This run uses the ASAP7 PDK with modified .lib files. The gates' delay, capacitance and power values were changed, so the results differ from those of the original ASAP7. The other PDK files (.lef, .gds, wire RC) are unchanged.

File: src/rtl/truth_table_capture.sv
// Truth-table capture engine: steps a 3-input combinational DUT through all
// eight input vectors, samples its response and scores it against a golden table.
module truth_table_capture #(
  parameter int unsigned SETTLE   = 2,
  parameter logic [7:0]  EXPECTED = 8'h31
) (
  input  logic       clk,
  input  logic       reset_n,
  input  logic       start,
  output logic       a,
  output logic       b,
  output logic       c,
  input  logic       y,
  output logic       busy,
  output logic       done,
  output logic [7:0] table_out,
  output logic       pass,
  output logic [3:0] err_count,
  output logic [2:0] first_err
);

  typedef enum logic [1:0] {
    IDLE,
    RUN,
    DONE
  } state_t;

  localparam logic [3:0] SETTLE_LAST = 4'(SETTLE - 1);

  state_t     state;
  logic [2:0] idx;
  logic [3:0] settle_cnt;
  logic       capture;
  logic       mismatch;
  logic [7:0] table_next;

  // idx is itself the registered stimulus, so a/b/c never glitch
  assign {a, b, c} = idx;

  always_comb begin
    capture         = (state == RUN) && (settle_cnt == SETTLE_LAST);
    mismatch        = (y != EXPECTED[idx]);
    table_next      = table_out;
    table_next[idx] = y;
  end

  always_ff @(posedge clk or negedge reset_n) begin
    if (!reset_n) begin
      state      <= IDLE;
      idx        <= '0;
      settle_cnt <= '0;
      busy       <= 1'b0;
      done       <= 1'b0;
      table_out  <= '0;
      pass       <= 1'b0;
      err_count  <= '0;
      first_err  <= '0;
    end else begin
      case (state)
        IDLE: begin
          if (start) begin
            state      <= RUN;
            busy       <= 1'b1;
            idx        <= '0;
            settle_cnt <= '0;
            table_out  <= '0;
            err_count  <= '0;
            first_err  <= '0;
            pass       <= 1'b0;
          end
        end
        RUN: begin
          if (capture) begin
            settle_cnt <= '0;
            table_out  <= table_next;
            if (mismatch) begin
              err_count <= err_count + 4'd1;
              if (err_count == 4'd0) begin
                first_err <= idx;
              end
            end
            // Last vector: park stimulus at 0 and score against the updated table
            if (idx == 3'd7) begin
              state <= DONE;
              done  <= 1'b1;
              idx   <= '0;
              pass  <= (table_next == EXPECTED);
            end else begin
              idx <= idx + 3'd1;
            end
          end else begin
            settle_cnt <= settle_cnt + 4'd1;
          end
        end
        DONE: begin
          state <= IDLE;
          done  <= 1'b0;
          busy  <= 1'b0;
        end
        default: begin
          state <= IDLE;
        end
      endcase
    end
  end

endmodule

File: config.mk
export PLATFORM = asap7
export DESIGN_NAME = truth_table_capture
export DESIGN_NICKNAME = d
export VERILOG_FILES = /design/src/rtl/truth_table_capture.sv
export SDC_FILE = /design/constraint.sdc
export NUM_CORES = 1
export LEC_CHECK = 0
export BUFFER_PORTS_ARGS = -buffer_cell BUFx3_ASAP7_75t_R
export CAP_MARGIN = 20
export CORE_UTILIZATION = 35
export CORNER = WC
export DETAILED_ROUTE_END_ITERATION = 10
export PLACE_DENSITY_LB_ADDON = 0.2
export SYNTH_ARGS = -nofsm -noshare
export SYNTH_HDL_FRONTEND = slang
export SYNTH_SLANG_ARGS = --single-unit
export WC_NLDM_LIB_FILES = /design/modified/asap7sc7p5t_AO_RVT_SS_nldm_211120.lib /design/modified/asap7sc7p5t_INVBUF_RVT_SS_nldm_220122.lib /design/modified/asap7sc7p5t_OA_RVT_SS_nldm_211120.lib /design/modified/asap7sc7p5t_SIMPLE_RVT_SS_nldm_211120.lib /design/modified/asap7sc7p5t_SEQ_RVT_SS_nldm_220123.lib
File: constraint.sdc
# times in ps, capacitances in fF
create_clock -name clk -period 393 [get_ports clk]
set_clock_uncertainty 20 [all_clocks]
set_input_delay 0 -clock clk [delete_from_list [all_inputs] [get_ports clk]]
set_output_delay 0 -clock clk [all_outputs]
set_load 1 [all_outputs]
File: asap7_excerpts/config.mk
# Excerpt of asap7/config.mk
# The design's config.mk overrides what is set with ?=.
export DONT_USE_CELLS          = *x1p*_ASAP7* *xp*_ASAP7*
export DONT_USE_CELLS          += SDF* ICG*
export MIN_ROUTING_LAYER       ?= M2
export MIN_CLK_ROUTING_LAYER   ?= M4
export MAX_ROUTING_LAYER       ?= M7
File: asap7_excerpts/tech.lef
# Excerpt of asap7/lef/asap7_tech_1x_201209.lef
LAYER M1
  TYPE ROUTING ;
  DIRECTION VERTICAL ;
  PITCH 0.036 ;
  WIDTH 0.018 ;
END M1
LAYER M2
  TYPE ROUTING ;
  DIRECTION HORIZONTAL ;
  WIDTH 0.018 ;
  PITCH 0.045 0.036 ;
END M2
LAYER M3
  TYPE ROUTING ;
  DIRECTION VERTICAL ;
  PITCH 0.036 ;
  WIDTH 0.018 ;
END M3
LAYER M4
  TYPE ROUTING ;
  DIRECTION HORIZONTAL ;
  PITCH 0.048 ;
  WIDTH 0.024 ;
END M4
LAYER M5
  TYPE ROUTING ;
  DIRECTION VERTICAL ;
  PITCH 0.048 ;
  WIDTH 0.024 ;
END M5
LAYER M6
  TYPE ROUTING ;
  DIRECTION HORIZONTAL ;
  PITCH 0.064 ;
  WIDTH 0.032 ;
END M6
LAYER M7
  TYPE ROUTING ;
  DIRECTION VERTICAL ;
  PITCH 0.064 ;
  WIDTH 0.032 ;
  TYPE ROUTING ;
  DIRECTION VERTICAL ;
END M7
# Excerpt of asap7/lef/asap7sc7p5t_28_R_1x_220121a.lef
SITE asap7sc7p5t
  CLASS CORE ;
  SIZE 0.054 BY 0.270 ;
END asap7sc7p5t
File: asap7_excerpts/setRC.tcl
# Excerpt of asap7/setRC.tcl
# Resistance in kohm and capacitance in fF, per um of wire. Final timing uses extracted values instead.
set_layer_rc -layer M2 -resistance 4.62311E-02 -capacitance 1.84542E-01
set_layer_rc -layer M3 -resistance 3.63251E-02 -capacitance 1.53955E-01
set_layer_rc -layer M4 -resistance 2.03083E-02 -capacitance 1.89434E-01
set_layer_rc -layer M5 -resistance 1.93005E-02 -capacitance 1.71593E-01
set_layer_rc -layer M6 -resistance 1.18619E-02 -capacitance 1.76146E-01
set_layer_rc -layer M7 -resistance 1.25311E-02 -capacitance 1.47030E-01
set_wire_rc -signal -resistance 3.23151E-02 -capacitance 1.73323E-01
set_wire_rc -clock -resistance 5.13971E-02 -capacitance 1.44549E-01
File: asap7_excerpts/modified/cells.lib
/* modified .lib: these are not the original PDK's values */
/* Excerpt of the modified library that the flow read. Cells: for some kinds of gate, the type with
   the most total area after synthesis (run 1). Some cells of the worst setup path after layout (run
   1) are included. Some of that path's arcs have their delay table, with only the index points near
   the path's slews and loads. Where several tables fit an arc's edges, the slowest sets its delay;
   tables that set no delay on this path are left out. Further tables are examples, with their first
   few index points only. Units and nominal conditions, the same in each file, are given once. Other
   cells, attributes and tables are omitted. */
/* /design/modified/asap7sc7p5t_AO_RVT_SS_nldm_211120.lib (modified) */
library (asap7sc7p5t_AO_RVT_SS_nldm_211120) {
  delay_model : table_lookup;
  capacitive_load_unit (1,ff);
  leakage_power_unit : "1pW";
  time_unit : "1ps";
  voltage_unit : "1V";
  nom_voltage : 0.63;
  lu_table_template (delay_template_7x7_x1) {
    variable_1 : input_net_transition;
    variable_2 : total_output_net_capacitance;
  }
  power_lut_template (power_template_7x7_x1) {
    variable_1 : input_transition_time;
    variable_2 : total_output_net_capacitance;
  }
  cell (AO21x1_ASAP7_75t_R) {
    area : 0.08748;
    leakage_power () {
      value : 2217.84;
    }
    pin (Y) {
      direction : output;
      function : "(A1 * A2) + (B)";
      max_capacitance : 46.08;
      timing () {
        related_pin : "B";
        timing_sense : positive_unate;
        timing_type : combinational;
        when : "(!A1 * A2)";
        cell_rise (delay_template_7x7_x1) {
          index_1 ("5, 10, 20");
          index_2 ("0.72, 1.44");
          values ( \
            "13.5615, 16.978", \
            "14.8223, 18.2223", \
            "17.2525, 20.6495" \
          );
        }
      }
      internal_power () {
        related_pin : "B";
        when : "(!A1 * !A2)";
        rise_power (power_template_7x7_x1) {
          index_1 ("5, 10, 20");
          index_2 ("0.72, 1.44");
          values ( \
            "0.0668796, 0.0690736", \
            "0.0649423, 0.0672212", \
            "0.0613804, 0.0633968" \
          );
        }
      }
    }
    pin (A1) {
      direction : input;
      capacitance : 0.545376;
    }
    pin (A2) {
      direction : input;
      capacitance : 0.559947;
    }
    pin (B) {
      direction : input;
      capacitance : 0.560889;
    }
  }
}
/* /design/modified/asap7sc7p5t_INVBUF_RVT_SS_nldm_220122.lib (modified) */
library (asap7sc7p5t_INVBUF_RVT_SS_nldm_211120) {
  lu_table_template (delay_template_7x7_x1) {
    variable_1 : input_net_transition;
    variable_2 : total_output_net_capacitance;
  }
  power_lut_template (power_template_7x7_x1) {
    variable_1 : input_transition_time;
    variable_2 : total_output_net_capacitance;
  }
  cell (BUFx2_ASAP7_75t_R) {
    area : 0.0729;
    leakage_power () {
      value : 3017.44;
    }
    pin (Y) {
      direction : output;
      function : "A";
      max_capacitance : 92.16;
      timing () {
        related_pin : "A";
        timing_sense : positive_unate;
        timing_type : combinational;
        cell_rise (delay_template_7x7_x1) {
          index_1 ("5, 10");
          index_2 ("1.44, 2.88, 5.76");
          values ( \
            "20.746, 25.2491, 33.4606", \
            "22.3586, 26.8818, 35.0088" \
          );
        }
      }
    }
    pin (A) {
      direction : input;
      capacitance : 0.491305;
    }
  }
  cell (INVx1_ASAP7_75t_R) {
    area : 0.04374;
    leakage_power () {
      value : 756.659;
    }
    pin (Y) {
      direction : output;
      function : "!A";
      max_capacitance : 46.08;
      internal_power () {
        related_pin : "A";
        rise_power (power_template_7x7_x1) {
          index_1 ("5, 10, 20");
          index_2 ("0.72, 1.44, 2.88");
          values ( \
            "0.0891669, 0.0905434, 0.091522", \
            "0.086618, 0.08858, 0.0897335", \
            "0.0836973, 0.0850538, 0.0864993" \
          );
        }
      }
    }
    pin (A) {
      direction : input;
      capacitance : 0.584554;
    }
  }
  cell (INVx2_ASAP7_75t_R) {
    area : 0.05832;
    pin (Y) {
      direction : output;
      function : "!A";
      max_capacitance : 92.16;
      timing () {
        related_pin : "A";
        timing_sense : negative_unate;
        timing_type : combinational;
        cell_rise (delay_template_7x7_x1) {
          index_1 ("40, 80, 160");
          index_2 ("2.88, 5.76");
          values ( \
            "27.0846, 37.6111", \
            "36.2448, 51.0673", \
            "47.9638, 68.5928" \
          );
        }
      }
    }
    pin (A) {
      direction : input;
      capacitance : 1.12045;
    }
  }
}
/* /design/modified/asap7sc7p5t_OA_RVT_SS_nldm_211120.lib (modified) */
library (asap7sc7p5t_OA_RVT_SS_nldm_211120) {
  lu_table_template (delay_template_7x7_x1) {
    variable_1 : input_net_transition;
    variable_2 : total_output_net_capacitance;
  }
  cell (OA21x2_ASAP7_75t_R) {
    area : 0.10206;
    leakage_power () {
      value : 2246.11;
    }
    pin (Y) {
      direction : output;
      function : "(A1 * B) + (A2 * B)";
      max_capacitance : 92.16;
      timing () {
        related_pin : "A1";
        timing_sense : positive_unate;
        timing_type : combinational;
        cell_rise (delay_template_7x7_x1) {
          index_1 ("5, 10");
          index_2 ("1.44, 2.88, 5.76");
          values ( \
            "17.2125, 20.5197, 26.2922", \
            "18.0852, 21.397, 27.1713" \
          );
        }
      }
    }
    pin (A1) {
      direction : input;
      capacitance : 0.379624;
    }
    pin (A2) {
      direction : input;
      capacitance : 0.401764;
    }
    pin (B) {
      direction : input;
      capacitance : 0.39339;
    }
  }
}
/* /design/modified/asap7sc7p5t_SIMPLE_RVT_SS_nldm_211120.lib (modified) */
library (asap7sc7p5t_SIMPLE_RVT_SS_nldm_211120) {
  lu_table_template (delay_template_7x7_x1) {
    variable_1 : input_net_transition;
    variable_2 : total_output_net_capacitance;
  }
  cell (AND2x2_ASAP7_75t_R) {
    area : 0.08748;
    leakage_power () {
      value : 2439.14;
    }
    pin (Y) {
      direction : output;
      function : "(A * B)";
      max_capacitance : 92.16;
    }
    pin (A) {
      direction : input;
      capacitance : 0.335622;
    }
    pin (B) {
      direction : input;
      capacitance : 0.367791;
    }
  }
  cell (AND5x1_ASAP7_75t_R) {
    area : 0.11664;
    pin (Y) {
      direction : output;
      function : "(A * B * C * D * E)";
      max_capacitance : 368.64;
      timing () {
        related_pin : "C";
        timing_sense : positive_unate;
        timing_type : combinational;
        cell_rise (delay_template_7x7_x1) {
          index_1 ("10, 20, 40, 80");
          index_2 ("5.76, 11.52");
          values ( \
            "50.7854, 71.9342", \
            "52.0036, 73.1556", \
            "54.1992, 75.3486", \
            "58.3234, 79.4741" \
          );
        }
      }
    }
    pin (A) {
      direction : input;
      capacitance : 0.360768;
    }
    pin (B) {
      direction : input;
      capacitance : 0.324815;
    }
    pin (C) {
      direction : input;
      capacitance : 0.323821;
    }
    pin (D) {
      direction : input;
      capacitance : 0.323605;
    }
    pin (E) {
      direction : input;
      capacitance : 0.352121;
    }
  }
  cell (AND5x2_ASAP7_75t_R) {
    area : 0.2916;
    pin (Y) {
      direction : output;
      function : "(A * B * C * D * E)";
      max_capacitance : 368.64;
      timing () {
        related_pin : "C";
        timing_sense : positive_unate;
        timing_type : combinational;
        cell_rise (delay_template_7x7_x1) {
          index_1 ("20, 40, 80");
          index_2 ("5.76, 11.52");
          values ( \
            "41.887, 53.4755", \
            "44.2793, 55.8517", \
            "48.5331, 60.1485" \
          );
        }
      }
    }
    pin (A) {
      direction : input;
      capacitance : 0.698111;
    }
    pin (B) {
      direction : input;
      capacitance : 0.663827;
    }
    pin (C) {
      direction : input;
      capacitance : 0.684236;
    }
    pin (D) {
      direction : input;
      capacitance : 0.661489;
    }
    pin (E) {
      direction : input;
      capacitance : 0.651053;
    }
  }
  cell (NAND2x1_ASAP7_75t_R) {
    area : 0.08748;
    leakage_power () {
      value : 1672.64;
    }
    pin (Y) {
      direction : output;
      function : "(!A) + (!B)";
      max_capacitance : 46.08;
      timing () {
        related_pin : "A";
        timing_sense : negative_unate;
        timing_type : combinational;
        cell_rise (delay_template_7x7_x1) {
          index_1 ("5, 10, 20");
          index_2 ("0.72, 1.44");
          values ( \
            "10.7183, 14.1169", \
            "11.8956, 15.3234", \
            "14.4288, 17.8358" \
          );
        }
      }
    }
    pin (A) {
      direction : input;
      capacitance : 0.749168;
    }
    pin (B) {
      direction : input;
      capacitance : 0.7488;
    }
  }
  cell (NOR2x1_ASAP7_75t_R) {
    area : 0.08748;
    leakage_power () {
      value : 1595.99;
    }
    pin (Y) {
      direction : output;
      function : "(!A * !B)";
      max_capacitance : 46.08;
      timing () {
        related_pin : "A";
        timing_sense : negative_unate;
        timing_type : combinational;
        cell_rise (delay_template_7x7_x1) {
          index_1 ("5, 10");
          index_2 ("0.72, 1.44");
          values ( \
            "7.94848, 10.599", \
            "8.87878, 11.549" \
          );
        }
      }
    }
    pin (A) {
      direction : input;
      capacitance : 0.705154;
    }
    pin (B) {
      direction : input;
      capacitance : 0.716741;
    }
  }
  cell (OR2x2_ASAP7_75t_R) {
    area : 0.08748;
    pin (Y) {
      direction : output;
      function : "(A) + (B)";
      max_capacitance : 92.16;
      timing () {
        related_pin : "A";
        timing_sense : positive_unate;
        timing_type : combinational;
        cell_rise (delay_template_7x7_x1) {
          index_1 ("40, 80");
          index_2 ("1.44, 2.88, 5.76, 11.52");
          values ( \
            "25.9015, 29.425, 35.8593, 48.244", \
            "33.3488, 36.9519, 43.432, 55.8269" \
          );
        }
      }
    }
    pin (A) {
      direction : input;
      capacitance : 0.421;
    }
    pin (B) {
      direction : input;
      capacitance : 0.433271;
    }
  }
  cell (OR3x1_ASAP7_75t_R) {
    area : 0.08748;
    leakage_power () {
      value : 1021.48;
    }
    pin (Y) {
      direction : output;
      function : "(A) + (B) + (C)";
      max_capacitance : 46.08;
    }
    pin (A) {
      direction : input;
      capacitance : 0.488769;
    }
    pin (B) {
      direction : input;
      capacitance : 0.454704;
    }
    pin (C) {
      direction : input;
      capacitance : 0.455167;
    }
  }
  cell (TIEHIx1_ASAP7_75t_R) {
    area : 0.04374;
    leakage_power () {
      value : 1.2188;
    }
    pin (H) {
      direction : output;
      function : "1";
    }
  }
  cell (XNOR2x1_ASAP7_75t_R) {
    area : 0.17496;
    leakage_power () {
      value : 3523.05;
    }
    pin (Y) {
      direction : output;
      function : "(A * B) + (!A * !B)";
      max_capacitance : 46.08;
      timing () {
        related_pin : "A";
        timing_sense : positive_unate;
        timing_type : combinational;
        when : "B";
        cell_rise (delay_template_7x7_x1) {
          index_1 ("5, 10, 20");
          index_2 ("0.72, 1.44, 2.88");
          values ( \
            "23.5806, 26.4219, 31.0789", \
            "24.7793, 27.5546, 32.3822", \
            "27.6475, 30.3205, 35.0349" \
          );
        }
      }
    }
    pin (A) {
      direction : input;
      capacitance : 1.33738;
    }
    pin (B) {
      direction : input;
      capacitance : 1.34584;
    }
  }
}
/* /design/modified/asap7sc7p5t_SEQ_RVT_SS_nldm_220123.lib (modified) */
library (asap7sc7p5t_SEQ_RVT_SS_nldm_220123) {
  lu_table_template (delay_template_7x7) {
    variable_1 : input_net_transition;
    variable_2 : total_output_net_capacitance;
  }
  power_lut_template (passive_power_template_7x1) {
    variable_1 : input_transition_time;
  }
  cell (DFFASRHQNx1_ASAP7_75t_R) {
    area : 0.37908;
    leakage_power () {
      value : 3844.21;
    }
    pin (QN) {
      direction : output;
      function : "IQN";
      max_capacitance : 46.08;
      timing () {
        related_pin : "CLK";
        timing_sense : non_unate;
        timing_type : rising_edge;
        cell_fall (delay_template_7x7) {
          index_1 ("20, 40, 80, 160");
          index_2 ("1.44, 2.88, 5.76");
          values ( \
            "100.943, 115.999, 137.777", \
            "108.262, 123.328, 145.091", \
            "119.977, 135.044, 156.829", \
            "136.582, 151.644, 173.432" \
          );
        }
      }
    }
    pin (CLK) {
      direction : input;
      capacitance : 0.460021;
      internal_power () {
        when : "(!D * !RESETN * !SETN * !QN)";
        rise_power (passive_power_template_7x1) {
          index_1 ("5, 10");
          values ( \
            "0.129483, 0.128525" \
          );
        }
      }
    }
    pin (D) {
      direction : input;
      capacitance : 0.55948;
    }
    pin (RESETN) {
      direction : input;
      capacitance : 0.746267;
    }
    pin (SETN) {
      direction : input;
      capacitance : 1.08799;
    }
    ff (IQN,IQNN) {
      clear : "!SETN";
      clocked_on : "CLK";
      next_state : "!D";
      preset : "!RESETN";
    }
  }
}
The following results are with the modified .lib, not the original.
* Word level (Yosys, flattened, before mapping)
Memories as Yosys holds them, arrays and structs flattened.
Cells that the tools add are included.
** Word-level totals
- Register bits :: 27
- ROM bits :: 8
- Output and inout port bits :: 21
- Memories kept :: 1
** Memories
- (no name shown) :: words 8, width 1, rd ports 1, clocked after memory_dff 0, write ports 0, RTL line 42 : mismatch = (y != EXPECTED[idx]);
** Cells by class
- $add $sub $neg :: 3
- Order comparisons :: 2
- Eq/ne operators :: 11
- Mux-type cells :: 34
- Reductions and logical operators :: 15
** Operators by type and width (number)
- 2-to-1 mux 3 bit :: 6
- 2-to-1 mux 4 bit :: 4
- 2-to-1 mux 8 bit :: 2
- case mux 4 bit (2 select lines) :: 2
- case mux 8 bit (2 select lines) :: 1
- case mux 3 bit (2 select lines) :: 2
- AND reduction 3 bit :: 3
- adder 4 x 1 -> 4 bit, second input constant :: 2
- bitwise mux 8 bit :: 1
- == test 8 x 6 -> 1 bit, second input constant :: 1
- 2-to-1 mux 1 bit :: 8
- AND reduction 4 bit :: 2
- 2-to-1 mux 2 bit :: 3
- != test 2 bit, second input constant :: 3
- case mux 1 bit (2 select lines) :: 3
- nonzero test 2 bit :: 3
- AND reduction 5 bit :: 1
- == test 4 x 1 -> 1 bit, second input constant :: 1
- zero test 4 bit :: 1
- < comparator 3 x 4 -> 1 bit, second input constant :: 1
- != test 2 x 1 -> 1 bit, second input constant :: 2
- case mux 2 bit (2 select lines) :: 1
- AND reduction 2 bit :: 2
- adder 3 x 1 -> 3 bit, second input constant :: 1
- 8 further kinds :: 9

* Logic depth before layout (Yosys ltp)
Gate-level depths: netlist (run 1).
- Depth after elaboration :: 9
- Depth in mapped cells :: 7
- Depth with buffers taken out :: 5

* Worst setup path before layout (run 1)
Ideal clock, no wire load.
- Path type :: reg2reg
- Start point :: reg settle_cnt[0]
- End point :: reg err_count[3]
- Library setup time :: 34.0 ps
- Data arrival time :: 272.4 ps
- Setup slack :: 66.6 ps
- Cell stages (with the launch flop) :: 8
- Buffers on the path :: 2
- Path through :: DFFASRHQNx1 -> INVx1 -> AND5x2 -> OR2x2 -> BUFx6f -> OA21x2 -> OA211x2 -> BUFx6f
** On the way
- Cells in the longest elaborated chain, start to end :: 4
** Ends and longest elaborated chain
- from (decl) :: RTL line 32 : logic [3:0] settle_cnt;
- from (signal assigned) :: RTL line 92 : settle_cnt <= settle_cnt + 4'd1;
- == test 4 x 1 -> 1 bit :: RTL line 41 : capture = (state == RUN) && (settle_cnt == SETTLE_LAST);
- logical AND 1 bit :: RTL line 41
- != test 2 bit (no source line)
- AND reduction 4 bit (no source line)
- to (signal assigned) :: RTL line 77 : err_count <= err_count + 4'd1;
- to (decl) :: RTL line 18 : output logic [3:0] err_count,
Every way passes these cells.
A chain may end at the register's enable or synchronous reset.

* Final worst setup path (run 1)
- Start point :: reg state[0]
- End point :: reg first_err[1]
** On the way
- Cells in the longest elaborated chain, start to end :: 4
** Ends and longest elaborated chain
- from (decl) :: RTL line 30 : state_t state;
- from (signal assigned) :: RTL line 49 : state <= IDLE;
- from (signal assigned) :: RTL line 62 : state <= RUN;
- from (signal assigned) :: RTL line 84 : state <= DONE;
- == test 2 x 1 -> 1 bit :: RTL line 41, 59
- logical AND 1 bit :: RTL line 41
- != test 2 bit (no source line)
- AND reduction 5 bit (no source line)
- to (signal assigned) :: RTL line 79 : first_err <= idx;
- to (decl) :: RTL line 19 : output logic [2:0] first_err
Several ways; a longest one is shown, not always the timed one.

* Cells and area after synthesis (run 1), for the excerpt's cell types
** Cells by type
- DFFASRHQNx1 :: number 27, area 10.235 µm²
- AO21x1 :: number 18, area 1.575 µm²
- INVx1 :: number 20, area 0.875 µm²
- AND2x2 :: number 9, area 0.787 µm²
- NOR2x1 :: number 9, area 0.787 µm²
- OA21x2 :: number 7, area 0.714 µm²
- OR3x1 :: number 7, area 0.612 µm²
- BUFx2 :: number 8, area 0.583 µm²
- NAND2x1 :: number 5, area 0.437 µm²
- AND5x1 :: number 3, area 0.350 µm²
- OR2x2 :: number 4, area 0.350 µm²
- XNOR2x1 :: number 2, area 0.350 µm²
- AND5x2 :: number 1, area 0.292 µm²
- INVx2 :: number 3, area 0.175 µm²
- TIEHIx1 :: number 1, area 0.044 µm²
- other types (22) :: number 55, area 6.926 µm²
- total :: number 179, area 25.092 µm²

* Cell delays on the worst setup path of the routed design (run 1)
With extracted wires. A load is pins plus wire; the timer also models wire resistance, so a delay can differ from the table's value at that load.
** Launch
- Path type :: reg2reg
- Clock arrival at the launching flip-flop :: 66.5 ps
** Arc by arc
- DFFASRHQNx1 :: arc CLK to QN, edges rise to fall, wire delay to the input 0.0 ps, input transition 66.6 ps, load capacitance 2.20 fF, arc delay 124.0 ps, arrival at the output 190.4 ps
- INVx2 :: arc A to Y, edges fall to rise, wire delay to the input 0.1 ps, input transition 56.9 ps, load capacitance 3.42 fF, arc delay 33.2 ps, arrival at the output 223.8 ps
- AND5x2 :: arc C to Y, edges rise to rise, wire delay to the input 0.2 ps, input transition 40.6 ps, load capacitance 10.52 fF, arc delay 53.3 ps, arrival at the output 277.2 ps
- OR2x2 :: arc A to Y, edges rise to rise, wire delay to the input 1.4 ps, input transition 52.5 ps, load capacitance 5.72 fF, arc delay 37.8 ps, arrival at the output 316.5 ps
- AND5x1 :: arc C to Y, edges rise to rise, wire delay to the input 0.4 ps, input transition 32.0 ps, load capacitance 0.66 fF, arc delay 34.6 ps, arrival at the output 351.5 ps
- AO21x1 :: arc B to Y, edges rise to rise, wire delay to the input 0.1 ps, input transition 13.6 ps, load capacitance 0.62 fF, arc delay 15.2 ps, arrival at the output 366.8 ps
** End of the path
- Data arrival time :: 366.8 ps
- Data required time :: 413.1 ps
- Setup slack :: 46.3 ps

The following results are with the modified .lib, not the original.
==> run summary, run 1 <==
The flow ran to the end, and the final reports show no timing, DRC or antenna violations. Summed over all nets, wire length on M4 after detailed routing comes to 34 um. The synthesized design contains 27 register bits. The die is 10.5 um wide.

The minimum period implied by the final worst setup slack works out to 347 ps. For the pin with the worst max-slew slack, the measured transition is 165 ps. For the first-pass GRT wire length, the log shows 805 um. The level count of the clock H-tree was 1. Synthesis produced a netlist whose cell count is 179.

The fraction of the cycle the final worst path needs is 0.882. The worst hold path belongs to the class in2async. Relative slew slack: 0.485. The dominant synthesized flop cell was DFFASRHQNx1_ASAP7_75t_R. For the remaining design rule violation count, the log shows 0. After the flow finishes, the layout carries non-filler instances totaling 301. The number of top-level pins is 25. The run gives 0 as the final max-slew violation count.

The biggest area contributor in the post-synthesis netlist is DFFASRHQNx1_ASAP7_75t_R. Setup repair after global routing left no endpoint under its margin. Wires add up to 496 um.

Final hold analysis gives a worst-case slack of 10.9 ps. Setup violations remaining at the end of the flow were counted as 0. The final route contains 1847 vias. In the layout the commonest cells are 29 x BUFx3_ASAP7_75t_R, 27 x DFFASRHQNx1_ASAP7_75t_R, 27 x TIEHIx1_ASAP7_75t_R.

The core region is 70.5 um^2. The most common library cell in the layout ignoring fill and taps was BUFx3_ASAP7_75t_R. The floorplan step defined a die boundary enclosing 110 um^2. Buffers inserted during clock tree synthesis total 3. The element type at the critical path end is a flop. The total routed wire length on the M2 layer is 202 um, and the ratio of total power to cell area is 9070 mW/mm^2.

At the end of routability-driven placement, the weighted congestion stood at 0.577. The HPWL after detailed placement is 364 um. The detailed router used layers up to and including M5. The logs give 0.408 for the share of the yosys chip area belonging to registers and 0 for the sum of overflow across all layers after global routing. The filler cells instantiated in the layout total 384. Overall global routing resource usage: 0.0565. At the end of the flow, the number of nets in the layout was 244.

The share of cells above drive strength 1 is 0.368. The data arrival at the endpoint of the critical path was 367 ps. CTS saw 27 sinks. TritonCTS built the clock tree.

Input and output buffers added on the ports amount to 24. The share of synthesized registers carrying an async set or reset works out to 1.00. For the setup slack on the worst flop-to-flop path, the log shows 46 ps. For this run, the top clock speed supported by timing is 2880 MHz. The critical path goes through INVx2, AND5x2, OR2x2, AND5x1, AO21x1. The number of different library cells used by synthesis comes to 37. The tools report the count of inserted antenna diode cells as 0. In this run the worst path has a maximum fanout of 16.

The first TritonRoute pass finished after 3 iterations. The tools report the number of placed cells counting well taps as 281. The startpoint kind of the worst setup timing path is a flop. Clock-pin slew was measured on the worst setup and hold paths at 67 ps. On the critical path, the stage with the largest delay is an instance of DFFASRHQNx1_ASAP7_75t_R. The number of violations reported at the end of detailed-routing iteration 0 was 30; the number of hold violations in the final report was 0. The worst ir drop on vdd is 2140 uV, and the critical path data required time is 413 ps. Register area: 10.2 um^2.

For the sum of negative setup slack, the log shows 0 ps. On the worst path, the slowest cell contributes a delay of 124 ps. Initial core utilization: 0.356.

Using the TritonRoute via totals, the vias-per-cell ratio works out to 6.14. By area the synthesized netlist is led by DFFASRHQNx1_ASAP7_75t_R 41%, AO21x1_ASAP7_75t_R 6.3%, INVx1_ASAP7_75t_R 3.5%. Dividing the detail-routed wire length by the instance count gives 1.65 um. The count of nets left with antenna violations once routing finished came out at 0.

The post-synthesis cell area came out at 25.1 um^2. Total power for the finished layout comes to 0.277 mW. Counting along the longest clock path gives a buffer depth of 2. The floorplan has 31 rows.

The count of max-cap constraint violations is 0, and the wire length on M3 is 243 um. The critical path in this run is classified as reg2reg. Entering global routing, the biggest net connects 28 pins. The via count of the first global-routing pass is 1699, and the total area of multi-input combinational cells is 12.2 um^2. The area overhead of the layout relative to synthesis was 21.8%.

The fraction of post-synthesis cell area in the top cell type by area is 0.408, and the post-CTS resize count is 0. Standby leakage power: 397 nW. For the clock insertion delay at the later pin of the skew report, the log shows 66 ps.

The total number of yosys warnings came out at 1. The average cell area after synthesis came out at 0.140 um^2. Buffer cell driving the clock tree root: BUFx2_ASAP7_75t_R. The die outline height is 10.5 um.
-- stage by stage --
stage	setup WS, ps	instance area (um^2)	util
2_1_floorplan	66.6	26.2	-
3_3_place_gp	61.9	29.1	0.413
3_5_place_dp	57.8	29.1	0.413
4_1_cts	47.9	30.6	0.433
5_1_grt	37.5	30.6	0.433
6_report	46.3	30.6	0.433
-- worst max-delay path, delay by kind of cell, from the launching register on --
family / cells / cell delay (ps)
buffers and inverters: 1 / 33
AO/OA/AOI/OAI: 1 / 15
flip-flops: 1 / 124
AND/OR/NAND/NOR: 3 / 126
-- cell type report --
class                   instances  share of cell area
well taps                      62              0.0592
clock buffers                   3             0.00716
repair buffers                 45               0.121
multi-input cells             112               0.400
inverters                      24              0.0372
flip-flops and latches         27               0.335
tie cells                      27              0.0386
clock inverters                 1             0.00191
-- registers in the layout, indices dropped and copies added (netlist names) --
signal,cells
pass,1
busy,1
settle_cnt,4
first_err,3
idx,3
err_count,4
table_out,8
state,2
done,1
-- cells by family (layout without fill, tap and decap cells) --
kind of cell,after synthesis,in the layout,share of synthesized area
simple gates,57,57,0.222
compound gates,51,51,0.238
buf+inv,39,73,0.103
flops,27,27,0.408
xor+xnor,4,4,0.0267
other cells,1,27,0.00174
-- power by group --
part	internal, mW	switching [mW]
logic	0.0847	0.0969
registers	0.0521	0.0167
clock network	0.00619	0.0204
total	0.143	0.134
-- final timing paths --
check	endpoint	depth (start not counted)	start
worst min register to register	pass	2	pass
min in group clk	busy	7	start
worst min-delay path	table_out[0]	6	reset_n
worst max-delay path	first_err[1]	5	state[0]
worst max register to register	first_err[1]	5	state[0]
max in group asynchronous	settle_cnt[0]	6	reset_n
-- Yosys cell counts, types with 2 or more instances --
cell / count
OR4x1_ASAP7_75t_R: 2
INVx2_ASAP7_75t_R: 3
BUFx2_ASAP7_75t_R: 8
AND4x1_ASAP7_75t_R: 7
OA211x2_ASAP7_75t_R: 4
AND3x1_ASAP7_75t_R: 7
AO21x1_ASAP7_75t_R: 18
OR2x2_ASAP7_75t_R: 4
AO32x1_ASAP7_75t_R: 6
AOI21x1_ASAP7_75t_R: 3
XNOR2x1_ASAP7_75t_R: 2
BUFx3_ASAP7_75t_R: 2
BUFx6f_ASAP7_75t_R: 4
OA21x2_ASAP7_75t_R: 7
XNOR2x2_ASAP7_75t_R: 2
AND5x1_ASAP7_75t_R: 3
AND2x2_ASAP7_75t_R: 9
OR3x1_ASAP7_75t_R: 7
DFFASRHQNx1_ASAP7_75t_R: 27
OAI21x1_ASAP7_75t_R: 4
NOR2x1_ASAP7_75t_R: 9
NAND2x1_ASAP7_75t_R: 5
INVx1_ASAP7_75t_R: 20
AO211x2_ASAP7_75t_R: 3
-- metal layers --
metal  vias up  track usage
M6           0            0
M2        1032        0.131
M5           0       0.0153
M4          17       0.0129
M1         708            -
M3          90        0.115
M7           -            0
-- what timing repair did --
item                                   4_1_cts  5_1_grt
hold buffers                                16        0
endpoints found under the hold margin       52        0
setup buffers                                0        0
No activity file was read; power rests on OpenSTA's default activity.
==> inputs of run 2 (changes only) <==
- BUFFER_PORTS_ARGS: -buffer_cell BUFx3_ASAP7_75t_R -> unset
- DONT_BUFFER_PORTS: unset -> 1
The following results are with the modified .lib, not the original.
==> run 2 against run 1 <==
Clock-buffer cell count increased by 1; wire length decreased by 0.60%; total power decreased by 7.3%; worst hold slack got worse by 1.8 ps; clock power about the same; register-to-register slack got worse by 15 ps; critical endpoint is now idx[1].
==> run summary, run 2 (synthesized netlist as in run 1, its figures left out) <==
The flow ran to the end, and the final reports show no timing, DRC or antenna violations. The tools report the startpoint kind of the worst setup timing path as a flop. For the sum of overflow across all layers after global routing, the log shows 0 (unchanged).

The final routed wirelength across all metal layers is 493 um (-0.60%), and the buffering stage count on the worst path with inverters included is 2 (+1). The depth of the worst register-to-register path is 6 (+1). The last weighted congestion value of the routability-driven placer is 0.568 (-1.5%), and the wire length on M3 is 236 um (-2.9%). The worst setup slack after placement was 58.2 ps (+0.346 ps); the via count of the first global-routing pass was 1633 (-3.9%).

The run gives 1990 uV (-6.9%) as the worst ir drop on vdd. The clock insertion delay at the later pin of the skew report came out at 65 ps (about the same). The tools report the number of violations reported at the end of detailed-routing iteration 0 as 22 (-27%).

The largest registers in the layout are table_out x8, err_count x4, settle_cnt x4. The via total after detailed routing came out at 1767 (-4.3%). The count of fill cells added during filler insertion is 396 (+3.1%), and the number of top-level pins is 25 (unchanged). The element type at the critical path end was a flop.

The count of antenna-violating nets left after detailed routing is 0 (unchanged), and the die outline height is 10.5 um (unchanged). The overall global routing resource usage is 0.0568 (+0.000252). The final worst slack is 31.4 ps (-14.9 ps). The run gives 2770 MHz (-4.1%) as the fmax. Slew at the pin closest to its max-slew limit: 163 ps (-2.01 ps).

The tools report the data arrival at the endpoint of the critical path as 382 ps (+15 ps). The maximum buffer depth of the clock tree is 2 (unchanged). The register area was 10.2 um^2 (unchanged).

Level count of the clock H-tree: 1 (unchanged). The highest cell delay on the worst timing path came out at 124 ps (about the same). The sum of negative setup slack was 0 ps (unchanged).

The share of cells above drive strength 1 is 0.317 (-0.0515). For hold timing, the worst endpoint is table_out[2]. The tools report the final max-slew violation count as 0 (unchanged). The routed length on M4 came out at 41 um (+21%). The slowest library cell on the worst path is DFFASRHQNx1_ASAP7_75t_R. Area enclosed by the die boundary: 110 um^2 (unchanged). The hold slack was 9.08 ps (-1.80 ps); the critical path data required time was 413 ps (about the same). The tightest min-delay check is of the in2reg type. The post-detailed-placement half-perimeter wirelength came out at 355 um (-2.4%). In this run the most critical hold path is launched from y.

The number of I/O port buffers is 0 (-100%). The total area of multi-input combinational cells was 12.2 um^2 (unchanged). In the layout the commonest cells are 27 x DFFASRHQNx1_ASAP7_75t_R, 27 x TIEHIx1_ASAP7_75t_R, 26 x BUFx2_ASAP7_75t_R.

The run gives 0 (unchanged) as the number of hold violations in the final report. Setup repair after global routing left no endpoint under its margin. The area of the core is 70.5 um^2 (unchanged).

The total routed wire length on the M2 layer came out at 200 um (-0.99%). The buffer cell driving the clock tree root is BUFx2_ASAP7_75t_R. Instance count along the most critical hold path: 5. TritonCTS built the clock tree. Count of inserted antenna diode cells: 0 (unchanged). By startpoint and endpoint, the worst setup path is classified as reg2reg.

The initial core utilization came out at 0.356 (unchanged). The logs give 0.257 mW (-7.3%) for the overall power of the completed layout and 3 (unchanged) for the number of buffers created by CTS. The maximum fanout along the worst path was 16 (unchanged).

The clock slew at the register clock pins of the worst setup and hold paths was 62 ps (-5 ps); the clock net sink count was 27 (unchanged). The total of endpoints with negative setup slack in the final report was 0 (unchanged). The minimum period implied by the final worst setup slack came out at 362 ps (+14.9 ps). The number of vias per cell was 6.24 (+1.8%).

The critical path goes through INVx2, AND5x2, OR2x2, BUFx2, AND4x1, AO21x1. The run gives 805 um (unchanged) as the first-pass GRT wire length. The area growth from synthesis to layout is 15.2%.

The worst register-to-register path ends at idx[1]. The number of placed cells counting well taps is 257 (-8.5%). The fraction of the cycle the final worst path needs was 0.920 (+0.0379); the overall die width was 10.5 um (unchanged). The remaining design rule violation count came out at 0 (unchanged).

The average wire length per cell after detail routing was 1.74 um (+5.7%). The number of flip-flops in the largest register came out at 8 (unchanged). The logs give 28 (unchanged) for the largest net degree at the start of global routing and 0.491 (+0.00629) for the relative slew slack.

The number of rows created at floorplan came out at 31 (unchanged). For the setup slack on the worst flop-to-flop path, the log shows 31 ps (-15 ps). Number of setup buffers added after CTS: 0 (unchanged).

Ratio of total power to cell area: 8890 mW/mm^2 (-2.0%). The number of nets in the layout was 226 (-7.4%). The worst register-to-register path begins at state[0]. The tools report the count of max-cap constraint violations as 0 (unchanged). First-pass iteration count of the detailed router: 3 (unchanged). Register containing the most flip-flops in the final layout: table_out. The standby leakage power is 319 nW (-20%). The final cell count without fillers is 283 (-6.0%).

The family with the most delay on the worst path was flip-flops.
[run 2: cell count changes in the layout (fill, tap and decap cells not counted), sizes merged]
cell	before	now
INV	25	24
BUF	48	31
[run 2: how the worst max path moves through the flow]
stage / from / to / slack [ps] / cells after the start
3_3_place_gp: settle_cnt[0] / err_count[1] / 62 / 5
4_1_cts: state[0] / idx[1] / 33 / 6
5_1_grt: state[0] / idx[1] / 20 / 6
3_5_place_dp: settle_cnt[0] / first_err[1] / 58 / 5
2_1_floorplan: settle_cnt[0] / err_count[3] / 67 / 7
6_report: state[0] / idx[1] / 31 / 6
[run 2: layer usage]
metal / GRT usage / vias up / share of wire
M1: - / 673 / -
M2: 0.129 / 986 / 0.41
M3: 0.116 / 91 / 0.48
M4: 0.0169 / 17 / 0.083
M5: 0.0130 / 0 / 0.028
M6: 0 / 0 / 0
M7: 0 / - / 0
[run 2: per-stage QoR]
step | utilization | cell area [um^2]
final | 0.410 | 28.9
after floorplan | - | 26.2
after global placement | 0.383 | 27.0
after global routing | 0.410 | 28.9
after CTS | 0.410 | 28.9
after detailed placement | 0.383 | 27.0
[run 2: final cells by class]
type                       count  area share
tap                           62      0.0625
multi-input combinational    112       0.423
tie                           27      0.0408
inverter                      24      0.0393
sequential                    27       0.354
clock buffer                   4      0.0101
timing repair buffer          27      0.0706
[run 2: what timing repair did]
action / 4_1_cts / 5_1_grt
hold buffers: 22 / 0
hold endpoints to repair: 52 / 0
gates resized for setup: 0 / 0
[run 2: tightest hold or removal path, cell delays in order]
cell                delay, ps
BUFx2_ASAP7_75t_R          19
BUFx2_ASAP7_75t_R          22
BUFx2_ASAP7_75t_R          26
BUFx2_ASAP7_75t_R          36
AO32x1_ASAP7_75t_R         27
[run 2: where the power goes]
part	internal [mW]	total (mW)	leakage [nW]	switching (mW)
Combinational	0.0685	0.161	258	0.0926
Sequential	0.0521	0.0690	54.7	0.0169
Clock	0.00740	0.0267	6.03	0.0193
==> inputs of run 3 (changes only) <==
- BUFFER_PORTS_ARGS: unset -> -buffer_cell BUFx3_ASAP7_75t_R
- CORE_UTILIZATION: 35 -> 45
- CTS_CLUSTER_DIAMETER: unset -> 40
- DONT_BUFFER_PORTS: 1 -> unset
The following results are with the modified .lib, not the original.
==> run 3 against run 2 <==
Total power up 7.7%; critical path depth shrank 1; worst setup slack improved by 13 ps; global-route usage rose by 1.0 points; register-to-register slack improved by 13 ps; wire length is 4.7% lower; clock-buffer cell count unchanged; die area is 18% lower; sequential share of layout area shrank 1.5 points; critical endpoint is now first_err[0]; combinational power is 11% higher.
==> run summary, run 3 (synthesized netlist as in run 1, its figures left out) <==
The via total after detailed routing is 1840 (+4.1%). The die outline height is 9.47 um (-9.6%). For the remaining design rule violation count, the log shows 0 (unchanged). The overall die width was 9.47 um (-9.6%); the sum of negative setup slack was 0 ps (unchanged). The number of I/O port buffers was 24 (+24).

For the overall power of the completed layout, the log shows 0.277 mW (+7.7%). The ratio of total power to cell area was 9170 mW/mm^2 (+3.2%). The highest cell delay on the worst timing path is 125 ps (about the same). The clock net sink count is 27 (unchanged), and the area of the core is 53.9 um^2 (-24%). The number of vias per cell was 6.32 (+1.3%); the overall global routing resource usage was 0.0669 (+0.0101). The largest individual stage delay along the critical path comes from the cell DFFASRHQNx1_ASAP7_75t_R. The largest net degree at the start of global routing is 28 (unchanged), and the area overhead of the layout relative to synthesis is 20.3%. The critical path is of the reg2reg type. The largest registers in the layout are table_out x8, err_count x4, settle_cnt x4.

TritonCTS built the clock tree. The path type of the worst min-delay path is in2reg. The maximum buffer depth of the clock tree was 2 (unchanged). The signal on the critical path passes through INVx1, AND5x2, OR2x2, AND5x1, AO21x1. The flow ran to the end, and the final reports show no timing, DRC or antenna violations. The post-CTS resize count is 0 (unchanged). The tools report the number of rows created at floorplan as 27 (-13%). The count of inserted antenna diode cells was 0 (unchanged); the critical path data required time was 414 ps (about the same). The buffering stage count on the worst path with inverters included is 1 (-1), and the last weighted congestion value of the routability-driven placer is 0.516 (-9.3%). The logs give 4 (+1) for the first-pass iteration count of the detailed router and 12.2 um^2 (unchanged) for the total area of multi-input combinational cells. For the count of fill cells added during filler insertion, the log shows 306 (-23%). The fraction of the cycle the final worst path needs works out to 0.887 (-0.0332). The tools report the sum of overflow across all layers after global routing as 0 (unchanged).

The family with the most delay on the worst path is simple AND/OR/NAND/NOR gates. The data arrival at the endpoint of the critical path is 369 ps (-13 ps). Register containing the most flip-flops in the final layout: table_out. The clock slew at the register clock pins of the worst setup and hold paths works out to 63 ps (about the same).

The logs give 66 ps (about the same) for the clock insertion delay at the later pin of the skew report and 1655 (+1.3%) for the via count of the first global-routing pass. The count of max-cap constraint violations is 0 (unchanged). Number of nets in the layout: 242 (+7.1%).

The worst ir drop on vdd is 1700 uV (-15%), and the final routed wirelength across all metal layers is 470 um (-4.7%). The count of antenna-violating nets left after detailed routing was 0 (unchanged). The number of buffers created by CTS was 3 (unchanged); the number of hold violations in the final report was 0 (unchanged). The slew at the pin closest to its max-slew limit is 159 ps (-3.53 ps), and the final max-slew violation count is 0 (unchanged). The number of flip-flops in the largest register works out to 8 (unchanged). The logs give 0.502 (+0.0110) for the relative slew slack and 89.6 um^2 (-18%) for the area enclosed by the die boundary. The tools report the element type at the critical path end as a flop. The tools report the number of violations reported at the end of detailed-routing iteration 0 as 50 (+130%). Setup repair after global routing left no endpoint under its margin. The cell sitting at the root of the clock tree is a BUFx2_ASAP7_75t_R.

The maximum fanout along the worst path works out to 16 (unchanged). The run gives 0 (unchanged) as the total of endpoints with negative setup slack in the final report. The most common library cell in the layout ignoring fill and taps was BUFx3_ASAP7_75t_R. The minimum period implied by the final worst setup slack works out to 349 ps (-13.1 ps). The number of top-level pins is 25 (unchanged), and the post-detailed-placement half-perimeter wirelength is 335 um (-5.8%).

The standby leakage power was 391 nW (+23%). The register area came out at 10.2 um^2 (unchanged). The tools report the first-pass GRT wire length as 774 um (-3.9%). The level count of the clock H-tree was 1 (unchanged); the share of cells above drive strength 1 was 0.363 (+0.0461). The library cells used most frequently in the layout, excluding fill and tap cells, are 28 x BUFx3_ASAP7_75t_R, 27 x DFFASRHQNx1_ASAP7_75t_R, 27 x TIEHIx1_ASAP7_75t_R. The run gives 2870 MHz (+3.7%) as the fmax.

The average wire length per cell after detail routing works out to 1.62 um (-7.3%). The initial core utilization is 0.465 (+0.109). Startpoint kind of the worst setup timing path: a flop.
-- run 3: cell types whose count changed in the layout (fill, tap and decap cells not counted), sizes merged --
cell  before  now
BUF       31   47
-- run 3: through the flow --
| stage | hold slack, ps | std cells | area [um^2] | utilization | setup WS (ps) |
|---|---|---|---|---|---|
| 6_report | 5.86 | 291 | 30.2 | 0.560 | 44.4 |
| 5_1_grt | 4.90 | 291 | 30.2 | 0.560 | 34.0 |
| 4_1_cts | 2.63 | 291 | 30.2 | 0.560 | 42.3 |
| 3_5_place_dp | -4.98 | 272 | 28.8 | 0.534 | 53.6 |
| 3_3_place_gp | -5.22 | 272 | 28.8 | 0.534 | 58.2 |
| 2_1_floorplan | -49.9 | 205 | 26.2 | - | 66.6 |
-- run 3: final timing paths --
kind | from | end | slack, ps | cells after the start
min reg2reg | pass | pass | 69 | 2
min | y | table_out[2] | 6 | 5
max reg2reg | settle_cnt[0] | first_err[0] | 44 | 5
max | settle_cnt[0] | first_err[0] | 44 | 5
min in group asynchronous | reset_n | err_count[2] | 13 | 6
max in group asynchronous | reset_n | table_out[1] | 294 | 6
-- run 3: report_power, final --
part | internal [mW] | leakage, nW | switching [mW]
registers | 0.0521 | 54.7 | 0.0198
logic | 0.0842 | 330 | 0.0932
clock network | 0.00740 | 6.03 | 0.0199
-- run 3: timing repair --
item	4_1_cts	5_1_grt
endpoints found under the hold margin	52	0
setup buffers	0	0
hold buffers	15	0
-- run 3: cell type report --
class                           instances  share of cell area
Inverter                               24              0.0377
Timing Repair Buffer                   43               0.117
Sequential cell                        27               0.339
Tap cell                               54              0.0522
Tie cell                               27              0.0391
Multi-Input combinational cell        112               0.405
Clock buffer                            4             0.00966
-- run 3: worst reg2reg max path, delay by kind of cell (launching register included) --
kind            cells  stage delay [ps]
simple gates        3              129
compound gates      1               16
buf+inv             1               35
flops               1              125
-- run 3: metal layers --
metal / GRT usage / wire [um] / up-vias
M3: 0.133 / 227 / 117
M4: 0.0180 / 49 / 16
M5: 0.0159 / 7 / 0
M7: 0 / 0 / -
M2: 0.158 / 185 / 1003
M6: 0 / 0 / 0
M1: - / - / 704
